File: src/rtl/fifo_multi_port_banked.sv
// Multi-port FIFO: up to COUNT pushes and COUNT pops per cycle over COUNT banks.
// Entry k of the stream lives in bank k mod COUNT, and lanes are rotated onto banks by the pointer LSBs.
module fifo_multi_port_banked #(
  parameter int WIDTH = 32,
  parameter int COUNT = 4,
  parameter int DEPTH = 16
) (
  input  logic                         i_clk,
  input  logic                         i_rst_n,
  input  logic                         i_flush,
  input  logic [COUNT-1:0]             i_enq_valid,
  input  logic [WIDTH-1:0]             i_enq_data [0:COUNT-1],
  output logic                         o_enq_ready,
  input  logic [COUNT-1:0]             i_deq_ack,
  output logic [COUNT-1:0]             o_deq_valid,
  output logic [WIDTH-1:0]             o_deq_data [0:COUNT-1],
  output logic [$clog2(DEPTH+1)-1:0]   o_count
);

  localparam int LOG = $clog2(COUNT);
  localparam int AW  = $clog2(DEPTH);
  localparam int PW  = AW + 1;
  localparam int CW  = $clog2(DEPTH + 1);
  localparam int NW  = LOG + 1;

  if ((COUNT < 2) || ((COUNT & (COUNT - 1)) != 0)) begin : g_bad_count
    $error("fifo_multi_port_banked: COUNT must be a power of two >= 2");
  end
  if ((DEPTH % COUNT) != 0) begin : g_bad_depth
    $error("fifo_multi_port_banked: DEPTH must be a multiple of COUNT");
  end

  logic [PW-1:0]    r_head;
  logic [PW-1:0]    r_tail;
  logic [WIDTH-1:0] r_mem [DEPTH];

  logic [PW-1:0]    w_count;
  logic [NW-1:0]    w_n_enq;
  logic [NW-1:0]    w_ack_run;
  logic [NW-1:0]    w_avail;
  logic [NW-1:0]    w_n_deq;
  logic             w_enq_fire;
  logic             w_run_e;
  logic             w_run_d;
  logic [COUNT-1:0] w_wr_we;
  logic [AW-1:0]    w_wr_idx  [COUNT];
  logic [WIDTH-1:0] w_wr_data [COUNT];

  assign w_count     = r_tail - r_head;
  assign o_count     = CW'(w_count);
  assign o_enq_ready = (w_count <= PW'(DEPTH - COUNT));
  assign w_enq_fire  = o_enq_ready & ~i_flush;

  // Only the unbroken run of requests starting at lane 0 counts.
  always_comb begin
    w_n_enq   = '0;
    w_ack_run = '0;
    w_run_e   = 1'b1;
    w_run_d   = 1'b1;
    for (int i = 0; i < COUNT; i++) begin
      w_run_e = w_run_e & i_enq_valid[i];
      w_run_d = w_run_d & i_deq_ack[i];
      if (w_run_e) w_n_enq = w_n_enq + NW'(1);
      if (w_run_d) w_ack_run = w_ack_run + NW'(1);
    end
  end

  assign w_avail = (w_count > PW'(COUNT)) ? NW'(COUNT) : w_count[NW-1:0];
  assign w_n_deq = (w_ack_run < w_avail) ? w_ack_run : w_avail;

  for (genvar b = 0; b < COUNT; b++) begin : g_bank
    logic [LOG-1:0] w_lane;
    assign w_lane       = LOG'(b) - r_tail[LOG-1:0];
    assign w_wr_we[b]   = w_enq_fire & ({1'b0, w_lane} < w_n_enq);
    assign w_wr_idx[b]  = r_tail[AW-1:0] + AW'(w_lane);
    assign w_wr_data[b] = i_enq_data[w_lane];
  end

  for (genvar i = 0; i < COUNT; i++) begin : g_lane
    logic [AW-1:0] w_rd_idx;
    assign w_rd_idx       = r_head[AW-1:0] + AW'(i);
    assign o_deq_data[i]  = r_mem[w_rd_idx];
    assign o_deq_valid[i] = (w_count > PW'(i));
  end

  // Storage is intentionally not reset; data is only observed when valid.
  always_ff @(posedge i_clk) begin
    for (int b = 0; b < COUNT; b++) begin
      if (w_wr_we[b]) r_mem[w_wr_idx[b]] <= w_wr_data[b];
    end
  end

  always_ff @(posedge i_clk or negedge i_rst_n) begin
    if (!i_rst_n) begin
      r_head <= '0;
      r_tail <= '0;
    end else if (i_flush) begin
      r_head <= '0;
      r_tail <= '0;
    end else begin
      r_head <= r_head + PW'(w_n_deq);
      if (w_enq_fire) r_tail <= r_tail + PW'(w_n_enq);
    end
  end

`ifndef SYNTHESIS
  always @(posedge i_clk) begin
    if (i_rst_n && !i_flush && i_enq_valid[0])
      assert (o_enq_ready) else $warning("enqueue request dropped: FIFO not ready");
  end
`endif

endmodule

File: config.mk
export PLATFORM = ihp-sg13g2
export DESIGN_NAME = fifo_multi_port_banked
export DESIGN_NICKNAME = d
export VERILOG_FILES = /design/src/rtl/fifo_multi_port_banked.sv
export SDC_FILE = /design/constraint.sdc
export NUM_CORES = 2
export LEC_CHECK = 0
export BUFFER_PORTS_ARGS = -buffer_cell sg13g2_buf_2
export CAP_MARGIN = 20
export CORE_UTILIZATION = 45
export DETAILED_ROUTE_END_ITERATION = 8
export GPL_ROUTABILITY_DRIVEN = 1
export GPL_TIMING_DRIVEN = 0
export PLACE_DENSITY_LB_ADDON = 0.1
export SYNTH_ARGS = -nofsm -noshare
export SYNTH_HDL_FRONTEND = slang
export SYNTH_SLANG_ARGS = --single-unit
File: constraint.sdc
create_clock -name i_clk -period 2.1 [get_ports i_clk]
set_input_delay 0.105 -clock i_clk [delete_from_list [all_inputs] [get_ports i_clk]]
set_output_delay 0.105 -clock i_clk [all_outputs]
set_load 0.005 [all_outputs]
==> flow_summary.json <==
{
  "r2r_end": "r_mem[14][5]",
  "rsz0062_at_grt": "yes",
  "ant_nets": 0,
  "max_slew_margin_pct": 81.7,
  "portBuffers": 270,
  "num_antenna_cells": 0,
  "status": "finished with violations",
  "cp_max_fo": 8,
  "firstDrtPassIters": 5,
  "path_buf_inv": 13,
  "seq_power_share_pct": 28.0,
  "min_to": "r_head[4]",
  "irDropWorstVdd_mv": 9.89,
  "required_ns": 2.33,
  "hold_viol_final": 0,
  "area_growth_pct": 37.3,
  "use_metal3_pct": 35.0,
  "skew_ns": 0.0134,
  "rrSetupSlack_ns": -0.25,
  "crit_path_end_kind": "register",
  "min-delay-start": "i_flush",
  "cp_common_cell": "buf_8",
  "yosysMostFrequentCell": "mux2_1",
  "htreeDepth": 4,
  "gp_congestion": 0.685,
  "die_w_um": 436,
  "max_freq_mhz": 426,
  "path_depth": 20,
  "power_frac_clock_pct": 14.9,
  "swShare_pct": 35.9,
  "violations": "max-fanout violations, negative setup slack",
  "finalNetCount": 5216,
  "syn_inst": 3683,
  "dieArea_sq_um": 190000,
  "power_density_nw_per_um2": 693,
  "synth_common_cells": "mux2_1, dfrbpq_1, buf_1",
  "numPlacedInstances": 4772,
  "synth_top_area_share_pct": 35.4,
  "p_sw_mw": 24.7,
  "max_slew.worst_pin.slew_ns": 0.458,
  "clkSinkCount": 522,
  "io_pins": 277,
  "clk_pin_slew_ns": 0.03,
  "tap_cells": 0,
  "cpPeakStageDelay_ns": 0.18,
  "setup_ws_ns": -0.249,
  "core-area_sq_um": 159000,
  "grt_usage_pct": 20.4,
  "min_period_ns": 2.35,
  "period_share_pct": 112,
  "ys.flop_type": "dfrbpq_1",
  "top_usage_layer": "Metal2",
  "gr-total-overflow": 0,
  "grt_use_metal2_pct": 37.3,
  "critical_path.top_delay_family": "buffers and inverters",
  "cts-root-buf": "buf_16",
  "grt_max_degree": 17,
  "syn_avg_cell_area_sq_um": 19.6,
  "fillCellCount": 7396,
  "synth-seq-cells": 522,
  "metal4_usage_pct": 5.72,
  "start_kind": "register",
  "wl_per_cell_um": 61.5,
  "crit_type": "reg -> reg",
  "cp.arrival_ns": 2.58,
  "antenna_found_initial": 0,
  "maxSlewViolCount": 0,
  "static-leakage-power_nw": 4750,
  "drive_gt1_share_pct": 25.0,
  "initial_core_util_pct": 45.5,
  "synth_top_cell_by_area": "dfrbpq_1",
  "num_rows": 105,
  "synth-seq-area-share_pct": 35.4,
  "clk_path_buf_depth": 3,
  "path_cells": "buf_8 > buf_16 > buf_16 > buf_16 > nand2b_2 > a21o_1 > buf_8 > a21oi_2 > a221oi_1 > buf_4 > buf_8 > nor4_2 > buf_2 > buf_8 > and3_1 > buf_8 > buf_1 > buf_8 > buf_8 > mux2_1",
  "synth_area_leaders": "dfrbpq_1, mux2_1, mux4_1",
  "hold_path_depth": 3,
  "cts_buffers": 83,
  "drv_fanout": 1,
  "hold_slack_ns": 0.115,
  "grt_pass1_vias": 36795,
  "hp-class": "in -> reg",
  "maxCapViolCount": 0,
  "via_count": 39043,
  "utilization_pct": 62.5,
  "dr.first_iter.drc_count": 4891,
  "yosysUniqueCellTypes": 37,
  "grt_pass1_wl_um": 395000,
  "setup_violations": 503,
  "cts_tree": "done",
  "totalWireLength_um": 313000,
  "fp.dieH_um": 436,
  "p_int_mw": 44.0,
  "syn-cell-area_sq_um": 72300,
  "reg2reg_depth": 20,
  "crit_path_top_delay_cell": "dfrbpq_1",
  "vias_per_cell": 7.67,
  "clock_latency_ns": 0.36,
  "fin_cells": 5090,
  "r2r-start": "r_head[1]",
  "yosysWarnings": 1,
  "drc": 0,
  "dp_hpwl_um": 253000,
  "p_comb_share_pct": 57.1
}
-- placed cells by master (no fill, tap or decap), types with 24 or more instances in the layout --
cell type	count
a221oi_1	82
mux4_1	235
and2_1	53
a21oi_1	186
nand2b_1	43
buf_16	305
buf_4	122
buf_8	224
nand2_1	116
nor2_1	130
mux2_1	1132
a22oi_1	55
a21oi_2	85
mux2_2	77
buf_2	397
dfrbpq_1	520
nor2b_1	24
tiehi	512
o21ai_1	184
buf_1	414
-- state kept, by name (all words and copies together) (netlist names) --
signal,flops
r_tail,5
r_mem,512
r_head,5
-- worst register-to-register path, stage delays in order, from the launching register on --
cell	delay, ns
dfrbpq_1	0.18
buf_8	0.09
buf_16	0.08
buf_16	0.07
buf_16	0.07
nand2b_2	0.11
a21o_1	0.14
buf_8	0.08
a21oi_2	0.07
a221oi_1	0.09
buf_4	0.12
buf_8	0.08
nor4_2	0.09
buf_2	0.15
buf_8	0.09
and3_1	0.13
buf_8	0.11
buf_1	0.11
buf_8	0.10
buf_8	0.11
mux2_1	0.17
-- repair_timing --
item                                     CTS  global route
setup buffers                             75           163
endpoints found under the setup margin   648           417
hold buffers                               1             0
gates resized for setup                 1286           414
pin swaps                                 79           100
hold endpoints to repair                   2             0
-- kinds of logic (layout without fill, tap and decap cells) --
kind of cell | after synthesis | count (layout) | share of synthesized area, %
AO/OA/AOI/OAI | 616 | 616 | 8.61
XOR/XNOR | 18 | 18 | 0.361
buffers and inverters | 578 | 1474 | 7.10
flip-flops | 522 | 522 | 35.4
multiplexers | 1444 | 1444 | 42.7
other | 1 | 512 | 0.0100
AND/OR/NAND/NOR | 504 | 504 | 5.85
-- worst max-delay path by stage --
stage                     slack [ns]        endpoint      start
after floorplan                 0.38    r_mem[3][15]  r_tail[0]
after global placement         -0.71  o_deq_data[23]  r_head[0]
after detailed placement       -1.88  o_deq_data[15]  r_head[0]
after CTS                      -0.28  o_deq_data[39]  r_head[1]
after global routing           -0.39    r_mem[11][7]  r_head[1]
final                          -0.25    r_mem[14][5]  r_head[1]
-- through the flow --
stage          total power [mW]  worst slack (ns)  setup TNS [ns]  area, sq um
6_report                   68.8            -0.249          -50.25        99300
5_1_grt                    69.8            -0.385         -118.85        99300
4_1_cts                    64.3            -0.281          -15.84        93900
3_5_place_dp               49.2             -1.88         -435.55        80700
3_3_place_gp               47.7            -0.710          -64.39        78500
2_1_floorplan              35.5             0.376               0        76000
-- power groups by stage --
stage	Sequential [mW]	Combinational, mW	Clock, mW
after floorplan	17.9	17.6	0
after global placement	19.0	28.6	0
after detailed placement	19.1	30.1	0
after CTS	19.0	35.2	10.2
after global routing	19.3	39.9	10.5
final	19.2	39.3	10.3
-- routing by layer --
metal,part of all wire [%],routed length (um)
Metal4,13,42100
Metal3,45,142000
Metal5,5.6,17400
Metal2,36,111000
-- final cells by class --
type,count,area [sq um],area share [%]
inverter,11,92.5,0.0932
multi-input combinational,2582,42400,42.7
sequential,522,25600,25.8
timing repair buffer,812,14500,14.6
buffer,553,8610,8.67
clock buffer,98,4450,4.48
tie,512,3720,3.74
(Power assumes the default switching activity.)
